**src/rtl/wb_write_arbiter.sv**
```systemverilog
// Register-file write-port arbiter: pipeline writes win, MDU results
// queue in a small FIFO and drain into idle slots or a forced stall.
module wb_write_arbiter #(
  parameter int BITS_SIZE  = 32,
  parameter int REG_ADDR   = 5,
  parameter int PEND_DEPTH = 2
) (
  input  logic                 i_clk,
  input  logic                 i_reset,
  input  logic                 i_wb_valid,
  input  logic                 i_wb_regwrite,
  input  logic                 i_wb_jal,
  input  logic [REG_ADDR-1:0]  i_wb_reg_addr,
  input  logic [BITS_SIZE-1:0] i_wb_data,
  input  logic [BITS_SIZE-1:0] i_wb_pc8,
  input  logic                 i_mdu_valid,
  input  logic [REG_ADDR-1:0]  i_mdu_reg_addr,
  input  logic [BITS_SIZE-1:0] i_mdu_data,
  output logic                 o_mdu_ready,
  output logic                 o_rf_write,
  output logic [REG_ADDR-1:0]  o_rf_addr,
  output logic [BITS_SIZE-1:0] o_rf_data,
  output logic                 o_stall_pipe
);

  localparam int PTR_W = (PEND_DEPTH > 1) ? $clog2(PEND_DEPTH) : 1;
  localparam int CNT_W = $clog2(PEND_DEPTH + 1);
  localparam logic [CNT_W-1:0] FULL_CNT = CNT_W'(PEND_DEPTH);
  localparam logic [PTR_W-1:0] LAST_PTR = PTR_W'(PEND_DEPTH - 1);

  typedef enum logic {
    NORMAL,
    DRAIN
  } state_t;

  state_t state;
  state_t next_state;

  logic [REG_ADDR-1:0]  pend_addr [PEND_DEPTH];
  logic [BITS_SIZE-1:0] pend_data [PEND_DEPTH];

  logic [PTR_W-1:0] wr_ptr;
  logic [PTR_W-1:0] rd_ptr;
  logic [CNT_W-1:0] count;
  logic [CNT_W-1:0] next_count;

  logic                 pw;
  logic [BITS_SIZE-1:0] pipe_data;
  logic                 accept;
  logic                 push;
  logic                 pop;
  logic [REG_ADDR-1:0]  head_addr;
  logic [BITS_SIZE-1:0] head_data;

  assign o_mdu_ready = !i_reset && (count < FULL_CNT);

  assign head_addr = pend_addr[rd_ptr];
  assign head_data = pend_data[rd_ptr];

  always_comb begin
    pw        = i_wb_valid && i_wb_regwrite &&
                (i_wb_reg_addr != '0);
    pipe_data = i_wb_jal ? i_wb_pc8 : i_wb_data;
    accept    = i_mdu_valid && o_mdu_ready;
    // Results for $zero are consumed but never stored.
    push      = accept && (i_mdu_reg_addr != '0);
    pop       = 1'b0;
    if (count != '0) begin
      if (state == DRAIN) pop = 1'b1;
      else                pop = !pw;
    end
    next_count = count + CNT_W'(push) - CNT_W'(pop);
    next_state = state;
    if (state == NORMAL) begin
      if (next_count == FULL_CNT) next_state = DRAIN;
    end else begin
      if (next_count == '0) next_state = NORMAL;
    end
  end

  always_ff @(posedge i_clk) begin
    if (push) begin
      pend_addr[wr_ptr] <= i_mdu_reg_addr;
      pend_data[wr_ptr] <= i_mdu_data;
    end
  end

  always_ff @(posedge i_clk) begin
    if (i_reset) begin
      state        <= NORMAL;
      count        <= '0;
      wr_ptr       <= '0;
      rd_ptr       <= '0;
      o_rf_write   <= 1'b0;
      o_rf_addr    <= '0;
      o_rf_data    <= '0;
      o_stall_pipe <= 1'b0;
    end else begin
      state        <= next_state;
      count        <= next_count;
      o_stall_pipe <= (next_state == DRAIN);
      if (push) begin
        wr_ptr <= (wr_ptr == LAST_PTR) ? '0 : wr_ptr + 1'b1;
      end
      if (pop) begin
        rd_ptr <= (rd_ptr == LAST_PTR) ? '0 : rd_ptr + 1'b1;
      end
      if (state == NORMAL && pw) begin
        o_rf_write <= 1'b1;
        o_rf_addr  <= i_wb_reg_addr;
        o_rf_data  <= pipe_data;
      end else if (pop) begin
        o_rf_write <= 1'b1;
        o_rf_addr  <= head_addr;
        o_rf_data  <= head_data;
      end else begin
        o_rf_write <= 1'b0;
      end
    end
  end

endmodule

```
**config.mk**
```make
export PLATFORM = asap7
export DESIGN_NAME = wb_write_arbiter
export DESIGN_NICKNAME = d
export VERILOG_FILES = /design/src/rtl/wb_write_arbiter.sv
export SDC_FILE = /design/constraint.sdc
export NUM_CORES = 1
export LEC_CHECK = 0
export BUFFER_PORTS_ARGS = -buffer_cell BUFx2_ASAP7_75t_R
export CAP_MARGIN = 15
export CORE_ASPECT_RATIO = 1.25
export CORE_MARGIN = 1
export CORE_UTILIZATION = 50
export CORNER = BC
export DETAILED_ROUTE_END_ITERATION = 8
export GPL_ROUTABILITY_DRIVEN = 0
export PLACE_DENSITY = 0.78
export SETUP_SLACK_MARGIN = 40.0
export SLEW_MARGIN = 20
export SYNTH_ARGS = -nofsm -noshare
export SYNTH_HDL_FRONTEND = slang
export SYNTH_SLANG_ARGS = --single-unit
```
**constraint.sdc**
```tcl
# times in ps, capacitances in fF
create_clock -name i_clk -period 169 [get_ports i_clk]
set_input_delay 8.45 -clock i_clk [delete_from_list [all_inputs] [get_ports i_clk]]
set_output_delay 8.45 -clock i_clk [all_outputs]
set_load 0.5 [all_outputs]
```
Word level (Yosys, flattened, before mapping)
Memory sizes are Yosys's and may differ from the RTL's. A register that Yosys moved wholly into a read port is not among the register bits.
Index checks and enable logic that the tools add are counted.
Storage, ports and cells
  memory bits (writable): 74
  flip-flop bits (word level): 43
  logic and storage cells: 49
  input port bits: 112
  memories kept: 2
Memory list
  pend_data: depth 2, bits a word 32, rd ports 1, clocked after Yosys merged registers in 1, write ports 1, line 40  | logic [BITS_SIZE-1:0] pend_data [PEND_DEPTH];
  pend_addr: depth 2, bits a word 5, rd ports 1, clocked after Yosys merged registers in 1, write ports 1, line 39  | logic [REG_ADDR-1:0] pend_addr [PEND_DEPTH];
Cells by class
  reductions and logical operators: 13
  bitwise logic cells: 1
  order comparisons: 1
  add/subtract/negate cells: 4
  multiplexer cells: 20
  eq/ne operators: 1
Operator list (count)
  32-bit 2-to-1 mux: 3
  1-bit 2-to-1 mux: 15
  5-bit 2-to-1 mux: 2
  5-bit nonzero test: 2
  1-bit logical AND: 6
  2-bit nonzero test: 2
  1-bit adder (second input constant): 2
  2-bit by 1-bit adder with 2-bit output: 1
  2-bit equality test (second input constant): 1
  1-bit logical NOT: 2
  2-bit logical NOT: 1
  2-bit less-than comparator (second input constant): 1
  2-bit by 1-bit subtractor with 2-bit output: 1
  1-bit NOT: 1

Logic depth before layout (Yosys ltp)
Gate-level depths: netlist of run 1.
  depth after elaboration: 9
  gate-level depth with buffers: 9
  gate-level depth less buffers: 5

Worst setup path before layout of run 1
No wires, ideal clock.
  path type: register to register
  start: register count[0]
  end: register count[0]
  arrival: 156.7 ps
  period minus slack after synthesis: 171.8 ps
  path slack: -2.8 ps
  stages on the path, launching flop included: 7
  path buffers: 1
  cell sequence: DFFHQNx1 BUFx2 AND2x2 AO21x1 XNOR2x2 XNOR2x2 AND2x2
Between the ends
  longest elaborated chain between the ends: 6
  elaborated cells on any way between the ends: 8
  those cells by class: add/sub: 2; order compare: 1; mux: 1; reduce/logical: 4
RTL lines
  start: declaration: line 44  | logic [CNT_W-1:0] count;
  start signal: assignment: line 100  | count <= next_count;
  2-bit less-than comparator: line 55  | assign o_mdu_ready = !i_reset && (count < FULL_CNT);
  1-bit logical AND: line 55
  1-bit logical AND: line 64  | accept = i_mdu_valid && o_mdu_ready;
  1-bit logical AND: line 66  | push = accept && (i_mdu_reg_addr != '0);
  2-bit by 1-bit adder with 2-bit output: line 72  | next_count = count + CNT_W'(push) - CNT_W'(pop);
  2-bit by 1-bit subtractor with 2-bit output (*): line 72
Every way passes the cells marked *; elsewhere a longest branch is shown, timed or not.
A chain may end at the register's enable or synchronous reset.

Worst setup path after layout of run 1
  start: register count[1]
  end: memory pend_data[1][2]
Between the ends
  longest elaborated chain between the ends: 6
RTL lines
  2-bit less-than comparator: line 55
  1-bit logical AND: line 55
  1-bit logical AND: line 64
  1-bit logical AND: line 66
  1-bit 2-to-1 mux: line 82  | if (push) begin
  1-bit 2-to-1 mux (not written as such): line 84  | pend_data[wr_ptr] <= i_mdu_data;
  end: declaration: line 40
Every way passes these cells.

==> results.rst, run 1 <==
.. list-table::
   :header-rows: 1

   * - Metric
     - Value
   * - Total of flip-flops plus latches after synthesis
     - 118
   * - Floorplan die area
     - 230 sq um
   * - Critical path class
     - flop to flop
   * - Slowest CP cell
     - DFFHQNx1
   * - Signed area change from the synthesized netlist to the final layout
     - 66.0%
   * - Pin count of the biggest net entering global routing
     - 35
   * - First-iteration detailed-routing DRC count
     - 222
   * - Setup repair after global routing missed its margin
     - yes
   * - WP data arrival
     - 236 ps
   * - Clock root buffer master
     - BUFx4
   * - Slowest stage delay, CP
     - 43 ps
   * - Crit path setup slack, layout
     - -10.9 ps
   * - Routed Wire Length
     - 2.88 mm
   * - Overall overflow remaining after global route
     - 0
   * - Detailed placement HPWL
     - 1.41 mm
   * - TritonCTS Buffers
     - 17
   * - Number of vias in the routed layout
     - 8,563
   * - Post-Syn Area per Cell
     - 0.133 sq um
   * - Global router's overall resource usage
     - 12.6%
   * - Failing checks
     - negative setup slack
   * - Max Transition Viols Final
     - 0
   * - Most frequent standard cell in the layout excluding fill and tap cells
     - BUFx2
   * - Required @ worst endpoint
     - 225 ps
   * - Cell count after synthesis
     - 648
   * - Floorplan row count
     - 54
   * - Wire length of the first global-routing pass
     - 3.74 mm
   * - Via count of the first global-routing pass
     - 7,654
   * - Post-synthesis net count
     - 760
   * - Die X
     - 13.8 um
   * - Maximum VDD drop
     - 0.0115 V
   * - Number of warnings printed during yosys synthesis
     - 1
   * - Count of input and output buffers
     - 151
   * - MaxCap Viol Count
     - 0
   * - Fill count
     - 543
   * - Normalized max-slew margin
     - 63.2%
   * - Final count of negative-setup-slack endpoints
     - 81
   * - Final critical delay including setup and external delays
     - 180 ps
   * - Buffers and inverters on the worst path
     - 2
   * - Drt drc
     - 0
   * - Maximum buffer depth of the clock tree
     - 2
   * - WL/cell
     - 2.22 um
   * - Crit share post-route
     - 106%
   * - Detail Route Antenna Nets
     - 0
   * - Deepest level of the CTS H-tree
     - 4
   * - Overall power consumption
     - 5.54 mW
   * - Overall die height
     - 16.7 um
   * - Endpoints failing hold
     - 0
   * - Effective utilization at floorplan
     - 50.6%
   * - Power Dens Cells
     - 38,600 nW/um^2
   * - Diodes inserted
     - 0
   * - Worst-case clock skew
     - 3.93 ps
   * - CP cell instances
     - BUFx3 -> AND4x2 -> AND2x6 -> BUFx6f -> NOR2x2 -> AO21x2
   * - Synth unique cells
     - 25
   * - Nets
     - 1,290
   * - Sinks on the clock net
     - 118
   * - Worst hold slack after final layout
     - 0.785 ps
   * - CTS tree
     - done
   * - Kind of end point of the critical path
     - flop
   * - Share of post-route cells with drive strength above 1
     - 72.4%
   * - Share of synthesized registers carrying an async set or reset
     - 0%
   * - Post-Syn Area
     - 86.4 sq um
   * - Hold Path Class
     - input port to flop
   * - Achievable clock frequency
     - 5560 MHz
   * - Vias per cell
     - 6.59
   * - Commonest cells after routing, fill and taps aside
     - 429 x BUFx2, 117 x DFFHQNx1, 94 x BUFx3
   * - First drt pass iteration count
     - 4
   * - Startpoint types
     - flop
   * - Largest driver fanout on the critical path
     - 9
   * - Clock latency on the worst-skew pair
     - 62 ps
   * - Kind of cell adding the most delay to the critical path
     - simple AND/OR/NAND/NOR gates
   * - Flip-flop cell with the highest count after synthesis
     - DFFHQNx1
   * - Sequential area share after synthesis
     - 39.8%
   * - Leakage dissipation
     - 98.8 nW
   * - Worst-Margin Slew
     - 118 ps
   * - I/O pin count
     - 152
   * - Core area
     - 171 sq um
   * - Post-CTS clock slew at the launch and capture registers of the worst setup and hold paths
     - 11 ps
   * - Run status
     - finished with violations
-- power by group --
part           total, mW  switching [mW]  internal (mW)
clock network       1.44           0.467          0.972
registers           1.79           0.270           1.52
logic               2.31           0.847           1.47
-- worst register-to-register path: cells and delay by family (launching register included) --
kind / cells / stage delay, ps
buf+inv: 2 / 40
compound gates: 1 / 19
flops: 1 / 43
simple gates: 3 / 72
-- cell type report --
cell class / instances / area (sq um) / area share [%]
multi-input combinational: 394 / 48.8 / 34.0
timing repair buffer: 567 / 47.4 / 33.1
sequential: 118 / 34.4 / 24.0
clock buffer: 30 / 5.95 / 4.15
inverter: 80 / 3.60 / 2.51
tap: 108 / 3.15 / 2.19
clock inverter: 2 / 0.146 / 0.102
-- flip-flops by register name, indices dropped and copies added (netlist names), named ones only --
| register | cells |
|---|---|
| count | 2 |
| o_rf_addr | 5 |
| o_rf_data | 32 |
| o_rf_write | 1 |
| pend_addr | 10 |
| pend_data | 64 |
| rd_ptr | 1 |
| state | 1 |
| wr_ptr | 1 |
-- per-stage QoR --
stage               setup TNS, ps  area, sq um  util, %  worst slack, ps  std cells
global route                 -663          144     84.0            -12.7       1299
global placement           -0.367          104     60.9           -0.367        898
floorplan                       0         91.7        -             5.54        648
CTS                         -67.1          132     77.4            -2.85       1160
finish                       -542          144     84.0            -10.9       1299
detailed placement          -2.40          104     60.9            -1.33        898
-- metal layers --
metal | GRT usage (%) | routed length (um) | vias up
M1 | - | - | 3258
M2 | 24.9 | 878 | 4501
M3 | 28.0 | 1580 | 655
M4 | 3.22 | 275 | 149
M5 | 5.07 | 149 | 0
M6 | 0 | 0 | 0
M7 | 0 | 0 | -
-- worst paths after layout --
| check | from | endpoint | slack [ps] | cells past startpoint |
|---|---|---|---|---|
| worst max-delay path | count[1] | pend_data[1][2] | -11 | 6 |
| worst min-delay path | i_wb_pc8[27] | o_rf_data[27] | 0.8 | 6 |
| worst max register to register | count[1] | pend_data[1][2] | -11 | 6 |
| worst min register to register | pend_addr[0][3] | pend_addr[0][3] | 46 | 2 |
-- cell usage after synthesis (2+ instances only) --
master	instances	share of area, %
BUFx12f	8	2.4
BUFx2	38	3.2
AO221x1	34	5.7
OA21x2	36	4.3
AO21x2	63	7.4
BUFx3	6	0.61
AND2x4	2	0.34
AO22x1	2	0.30
INVx1	79	4.0
OA211x2	40	5.4
OR5x1	2	0.27
AND2x2	41	4.1
BUFx6f	4	0.67
XNOR2x2	3	0.56
AOI211x1	33	6.7
AO21x1	16	1.6
DFFHQNx1	118	40
NAND2x1	42	4.3
NOR2x1	75	7.6
-- kinds of logic (layout without fill, tap and decap cells) --
logic type	after synthesis	in the layout	share of synthesized area, %
AO/OA/AOI/OAI	225	225	31.6
XOR/XNOR	4	4	0.742
buffers and inverters	136	679	11.0
flip-flops	118	118	39.8
AND/OR/NAND/NOR	165	165	16.9
-- repair_timing --
item | in CTS | in global routing
setup endpoints to repair | 156 | 158
cloned | 7 | 5
pin swaps | 12 | 7
hold buffers | 194 | 121
hold endpoints to repair | 117 | 47
gates resized for setup | 122 | 21
setup buffers | 29 | 13
No activity file was read; power rests on OpenSTA's default activity.
==> run 2: changes to the inputs <==
--- a/config.mk
+++ b/config.mk
@@ -14,7 +14,6 @@
 export DETAILED_ROUTE_END_ITERATION = 8
 export GPL_ROUTABILITY_DRIVEN = 0
 export PLACE_DENSITY = 0.78
-export SETUP_SLACK_MARGIN = 40.0
 export SLEW_MARGIN = 20
 export SYNTH_ARGS = -nofsm -noshare
 export SYNTH_HDL_FRONTEND = slang
==> results.rst, run 2 (synthesized netlist as in run 1, its figures left out) <==
.. list-table::
   :header-rows: 1

   * - Metric
     - Value
   * - Overall die height
     - 16.7 um (unchanged)
   * - Final critical delay including setup and external delays
     - 175 ps (-4.44 ps)
   * - Slowest stage delay, CP
     - 52 ps (+9 ps)
   * - Overall overflow remaining after global route
     - 0 (unchanged)
   * - M2 wire length
     - 792 um (-9.8%)
   * - Overall power consumption
     - 4.74 mW (-15%)
   * - Deepest level of the CTS H-tree
     - 4 (unchanged)
   * - Global router's overall resource usage
     - 11.1% (-1.5 points)
   * - Commonest cells after routing, fill and taps aside
     - 456 x BUFx2, 117 x DFFHQNx1, 79 x INVx1
   * - Endpoints failing hold
     - 0 (unchanged)
   * - Floorplan die area
     - 230 sq um (unchanged)
   * - Required @ worst endpoint
     - 224 ps (about the same)
   * - Diodes inserted
     - 0 (unchanged)
   * - Count of input and output buffers
     - 151 (unchanged)
   * - Post-CTS clock slew at the launch and capture registers of the worst setup and hold paths
     - 11 ps (about the same)
   * - Core area
     - 171 sq um (unchanged)
   * - Buffers and inverters on the worst path
     - 1 (-1)
   * - Hold Path Class
     - input port to flop
   * - Maximum buffer depth of the clock tree
     - 2 (unchanged)
   * - Power Dens Cells
     - 36,700 nW/um^2 (-4.9%)
   * - Signed area change from the synthesized netlist to the final layout
     - 49.1%
   * - Crit path setup slack, layout
     - -6.45 ps (+4.44 ps)
   * - Max reg flops
     - 64 (unchanged)
   * - MaxCap Viol Count
     - 0 (unchanged)
   * - First drt pass iteration count
     - 4 (unchanged)
   * - I/O pin count
     - 152 (unchanged)
   * - WL/cell
     - 1.95 um (-12%)
   * - Achievable clock frequency
     - 5700 MHz (+2.5%)
   * - Leakage dissipation
     - 80.5 nW (-19%)
   * - Detail Route Antenna Nets
     - 0 (unchanged)
   * - Normalized max-slew margin
     - 65.1% (+1.9 points)
   * - Vias per cell
     - 6.45 (-2.1%)
   * - Worst-case clock skew
     - 3.47 ps (-0.462 ps)
   * - Share of post-route cells with drive strength above 1
     - 65.1% (-7.3 points)
   * - Total negative slack for setup checks
     - -205 ps (+337 ps)
   * - Clock root buffer master
     - BUFx4
   * - Number of vias in the routed layout
     - 7,963 (-7.0%)
   * - Effective utilization at floorplan
     - 50.6% (unchanged)
   * - Clock latency on the worst-skew pair
     - 61 ps (about the same)
   * - Kind of end point of the critical path
     - flop
   * - TritonCTS Buffers
     - 17 (unchanged)
   * - Most flop-heavy register
     - pend_data
   * - Floorplan row count
     - 54 (unchanged)
   * - Post-placement setup slack
     - -1.55 ps (-0.212 ps)
   * - Top flop regs
     - pend_data (64), o_rf_data (32), pend_addr (10)
   * - Run status
     - finished with violations
   * - Nets
     - 1,228 (-4.8%)
   * - Utilization after layout
     - 75.4% (-8.6 points)
   * - Setup repair after global routing missed its margin
     - yes
   * - Pin count of the biggest net entering global routing
     - 65 (+86%)
   * - Max Transition Viols Final
     - 0 (unchanged)
   * - CP cell instances
     - AND4x2 -> AND2x4 -> BUFx6f -> NOR2x1 -> AO21x2
   * - Final count of negative-setup-slack endpoints
     - 66 (-19%)
   * - WP data arrival
     - 230 ps (-5 ps)
   * - Critical path class
     - flop to flop
   * - Routed Wire Length
     - 2.41 mm (-17%)
   * - Startpoint types
     - flop
   * - Slowest CP cell
     - DFFHQNx2
   * - CTS tree
     - done
   * - First-iteration detailed-routing DRC count
     - 242 (+9.0%)
   * - Wire length on M4
     - 190 um (-31%)
   * - M3 Routed Length
     - 1.28 mm (-19%)
   * - Drt drc
     - 0 (unchanged)
   * - Crit share post-route
     - 104% (-2.6 points)
   * - Maximum VDD drop
     - 0.0103 V (-11%)
   * - Die X
     - 13.8 um (unchanged)
   * - Detailed placement HPWL
     - 1.39 mm (-1.7%)
   * - Most frequent standard cell in the layout excluding fill and tap cells
     - BUFx2
   * - Kind of cell adding the most delay to the critical path
     - simple AND/OR/NAND/NOR gates
   * - Via count of the first global-routing pass
     - 7,109 (-7.1%)
   * - Worst-Margin Slew
     - 112 ps (-6.22 ps)
   * - Sinks on the clock net
     - 118 (unchanged)
   * - Wire length of the first global-routing pass
     - 3.31 mm (-12%)
   * - Failing checks
     - negative setup slack
   * - Largest driver fanout on the critical path
     - 11 (+2)
==> run 2: area by class of cell <==
class,count,area [sq um]
Clock buffer,29,5.26
Fill cell,682,41.9
Inverter,80,3.51
Multi-Input combinational cell,394,43.3
Sequential cell,118,34.4
Tap cell,108,3.15
Timing Repair Buffer,505,39.3
==> run 2: worst register-to-register path, stage delays in order (launching register included) <==
cell	delay (ps)
DFFHQNx2	52
AND4x2	37
AND2x4	27
BUFx6f	21
NOR2x1	14
AO21x2	18
==> run 2: per-layer routing <==
layer	track usage, %	up-vias
M1	-	3131
M5	4.32	2
M4	2.52	136
M7	0	-
M2	22.4	4171
M6	0	0
M3	24.4	523
==> run 2: timing repair <==
| action | in CTS | in global routing |
|---|---|---|
| setup buffers | 2 | 5 |
| pin swaps | 0 | 6 |
| hold buffers | 187 | 115 |
| endpoints found under the setup margin | 14 | 61 |
| endpoints found under the hold margin | 118 | 46 |
| gates resized for setup | 9 | 22 |
| gates cloned | 1 | 4 |
==> run 2: path summary, 6_finish.rpt <==
path | slack [ps] | cells past startpoint | start | to
min reg2reg | 46 | 2 | pend_addr[0][3] | pend_addr[0][3]
max | -6 | 5 | count[1] | pend_data[1][25]
max reg2reg | -6 | 5 | count[1] | pend_data[1][25]
min | 1 | 6 | i_wb_pc8[5] | o_rf_data[5]
==> run 2: power by group <==
group	switching, mW	internal (mW)
registers	0.202	1.52
clock network	0.417	0.842
logic	0.700	1.05
==> run 2: stage by stage <==
stage | cell area [sq um] | cells | hold slack, ps
after floorplan | 86.5 | 648 | 12.0
after global placement | 98.9 | 891 | 25.3
final | 129 | 1234 | 1.09
after detailed placement | 98.9 | 891 | 25.7
after CTS | 118 | 1110 | -24.3
after global routing | 129 | 1234 | -0.592
==> run 3: changes to the inputs <==
==> constraint.sdc (replaced) <==
# times in ps, capacitances in fF
create_clock -name i_clk -period 169 [get_ports i_clk]
set_input_delay 33.8 -clock i_clk [delete_from_list [all_inputs] [get_ports i_clk]]
set_output_delay 33.8 -clock i_clk [all_outputs]
set_load 0.5 [all_outputs]
==> results.rst, run 3 (synthesized netlist as in run 1, its figures left out) <==
.. list-table::
   :header-rows: 1

   * - Metric
     - Value
   * - Run status
     - finished with violations
   * - Failing checks
     - negative setup slack
   * - Cell Area, Placed
     - 100 sq um (+1.2%)
   * - Pin count of the biggest net entering global routing
     - 38 (-42%)
   * - Number of vias in the routed layout
     - 6,619 (-17%)
   * - Slowest CP cell
     - DFFHQNx1
   * - Slowest stage delay, CP
     - 38 ps (-14 ps)
   * - Wire length of the first global-routing pass
     - 3.03 mm (-8.4%)
   * - WL/cell
     - 1.84 um (-5.6%)
   * - Worst reg2reg setup slack
     - 1 ps (+8 ps)
   * - Crit path setup slack, layout
     - -17.6 ps (-11.2 ps)
   * - Sinks on the clock net
     - 118 (unchanged)
   * - Commonest cells after routing, fill and taps aside
     - 238 x BUFx2, 118 x DFFHQNx1, 78 x INVx1
   * - Most flop-heavy register
     - pend_data
   * - Global router's overall resource usage
     - 10.0% (-1.0 points)
   * - Detail Route Antenna Nets
     - 0 (unchanged)
   * - Overall overflow remaining after global route
     - 0 (unchanged)
   * - Via count of the first global-routing pass
     - 6,646 (-6.5%)
   * - Signed area change from the synthesized netlist to the final layout
     - 32.8%
   * - Endpoints failing hold
     - 0 (unchanged)
   * - Vias per cell
     - 6.44 (-0.12%)
   * - Share of post-route cells with drive strength above 1
     - 56.7% (-8.4 points)
   * - Critical path class
     - flop to output port
   * - Post-layout instance area
     - 115 sq um (-11%)
   * - CTS tree
     - done
   * - Floorplan die area
     - 230 sq um (unchanged)
   * - Buffers and inverters on the worst path
     - 3 (+2)
   * - Max Transition Viols Final
     - 0 (unchanged)
   * - Clock latency on the worst-skew pair
     - 61 ps (about the same)
   * - I/O pin count
     - 152 (unchanged)
   * - Count of input and output buffers
     - 151 (unchanged)
   * - Nets
     - 1,018 (-17%)
   * - Overall power consumption
     - 4.89 mW (+3.2%)
   * - Required @ worst endpoint
     - 135 ps (-89 ps)
   * - Worst-case clock skew
     - 3.33 ps (-0.138 ps)
   * - Floorplan row count
     - 54 (unchanged)
   * - Routed Wire Length
     - 1.89 mm (-21%)
   * - Normalized max-slew margin
     - 66.3% (+1.1 points)
   * - CP cell instances
     - BUFx3 -> BUFx6f -> AND2x4 -> BUFx3
   * - Clock root buffer master
     - BUFx4
   * - Kind of end point of the critical path
     - output port
   * - WP data arrival
     - 153 ps (-78 ps)
   * - Die X
     - 13.8 um (unchanged)
   * - Overall die height
     - 16.7 um (unchanged)
   * - Most Frequent Cell on Critical Path
     - BUFx3
   * - Crit share post-route
     - 110% (+6.6 points)
   * - Endpoint of the worst register-to-register path
     - o_rf_addr[4]
   * - Largest driver fanout on the critical path
     - 2 (-9)
   * - Setup repair after global routing missed its margin
     - yes
   * - Hold Path Class
     - input port to flop
   * - Startpoint types
     - flop
   * - Number of stages on the worst setup path
     - 4 (-1)
   * - Power Dens Cells
     - 42,600 nW/um^2 (+16%)
   * - Fill count
     - 820 (+20%)
   * - MaxCap Viol Count
     - 0 (unchanged)
   * - Most frequent standard cell in the layout excluding fill and tap cells
     - BUFx2
   * - Detailed placement HPWL
     - 1.38 mm (-0.74%)
   * - Final critical delay including setup and external delays
     - 187 ps (+11.2 ps)
   * - Worst-Margin Slew
     - 108 ps (-3.66 ps)
   * - Worst-case hold path end point
     - o_rf_data[11]
   * - Worst flop-to-flop path startpoint
     - count[1]
   * - First-iteration detailed-routing DRC count
     - 196 (-19%)
   * - Post-CTS clock slew at the launch and capture registers of the worst setup and hold paths
     - 11 ps (about the same)
   * - Leakage dissipation
     - 72.4 nW (-10%)
   * - Count of cells along the worst hold path
     - 4 (-2)
   * - Top flop regs
     - pend_data (64), o_rf_data (32), pend_addr (10)
   * - Kind of cell adding the most delay to the critical path
     - buffers and inverters
   * - Maximum buffer depth of the clock tree
     - 2 (unchanged)
   * - Diodes inserted
     - 0 (unchanged)
   * - Maximum VDD drop
     - 0.0123 V (+19%)
   * - Deepest level of the CTS H-tree
     - 4 (unchanged)
   * - Achievable clock frequency
     - 5360 MHz (-6.0%)
   * - Hold path startpoint
     - i_wb_data[11]
   * - First drt pass iteration count
     - 4 (unchanged)
   * - Final count of negative-setup-slack endpoints
     - 2 (-97%)
   * - Number of cells traversed by the worst register-to-register path
     - 7 (+2)
   * - Core area
     - 171 sq um (unchanged)
   * - Effective utilization at floorplan
     - 50.6% (unchanged)
   * - TritonCTS Buffers
     - 17 (unchanged)
   * - Max reg flops
     - 64 (unchanged)
   * - Drt drc
     - 0 (unchanged)
run 3: cell count changes in the layout (fill, tap and decap cells not counted), moves of 3 or more:
cell     change
NOR2x1       +5
BUFx24       +4
BUFx6f       +5
BUFx2      -218
BUFx3        +3
BUFx12f      -3
NOR2x2       -5
run 3: final cells by class:
cell class,count,area [sq um],share of cell area [%]
Sequential cell,118,34.4,30.0
Inverter,80,3.53,3.07
Clock buffer,28,6.44,5.61
Multi-Input combinational cell,394,43.0,37.4
Timing Repair Buffer,295,23.9,20.9
Clock inverter,4,0.350,0.305
Tap cell,108,3.15,2.74
run 3: what timing repair did:
item	4_1_cts	5_1_grt
resized for setup	9	8
endpoints found under the setup margin	12	19
pin swaps	0	4
gates cloned	0	2
hold buffers	78	10
hold endpoints to repair	85	13
setup buffers	4	3
run 3: per-layer routing:
| metal | global-route usage, % | wire length (um) | up-vias |
|---|---|---|---|
| M7 | 0 | 0 | - |
| M6 | 0 | 0 | 0 |
| M5 | 4.46 | 105 | 0 |
| M4 | 3.31 | 167 | 111 |
| M3 | 20.6 | 927 | 388 |
| M2 | 20.7 | 688 | 3406 |
| M1 | - | - | 2714 |
run 3: worst max path at each step:
stage	from	to
floorplan	i_mdu_reg_addr[4]	pend_data[1][2]
global placement	i_mdu_reg_addr[1]	count[0]
detailed placement	i_mdu_reg_addr[1]	count[0]
CTS	count[1]	o_mdu_ready
global route	count[1]	o_mdu_ready
finish	count[1]	o_mdu_ready
run 3: stage by stage:
stage / utilization (%) / hold slack, ps / worst slack [ps] / setup TNS (ps) / std cells
2_1_floorplan: - / 37.4 / -9.57 / -613 / 648
3_3_place_gp: 58.5 / 45.8 / -22.2 / -1827 / 898
3_5_place_dp: 58.5 / 46.4 / -24.7 / -2171 / 898
6_report: 67.2 / 1.60 / -17.6 / -20.0 / 1027
4_1_cts: 66.2 / 0.0134 / -19.1 / -21.1 / 1012
5_1_grt: 67.2 / 0.00312 / -22.4 / -34.0 / 1027
run 3: worst register-to-register path: stages (launching register included):
cell	delay, ps
DFFHQNx1	39
BUFx3	16
BUFx3	15
NAND2x2	11
OA211x2	32
AO21x1	16
AO22x1	19
AND2x2	14
run 3: report_power, final:
part / switching [mW] / internal (mW)
clock: 0.474 / 1.09
combinational: 0.643 / 0.967
sequential: 0.189 / 1.52
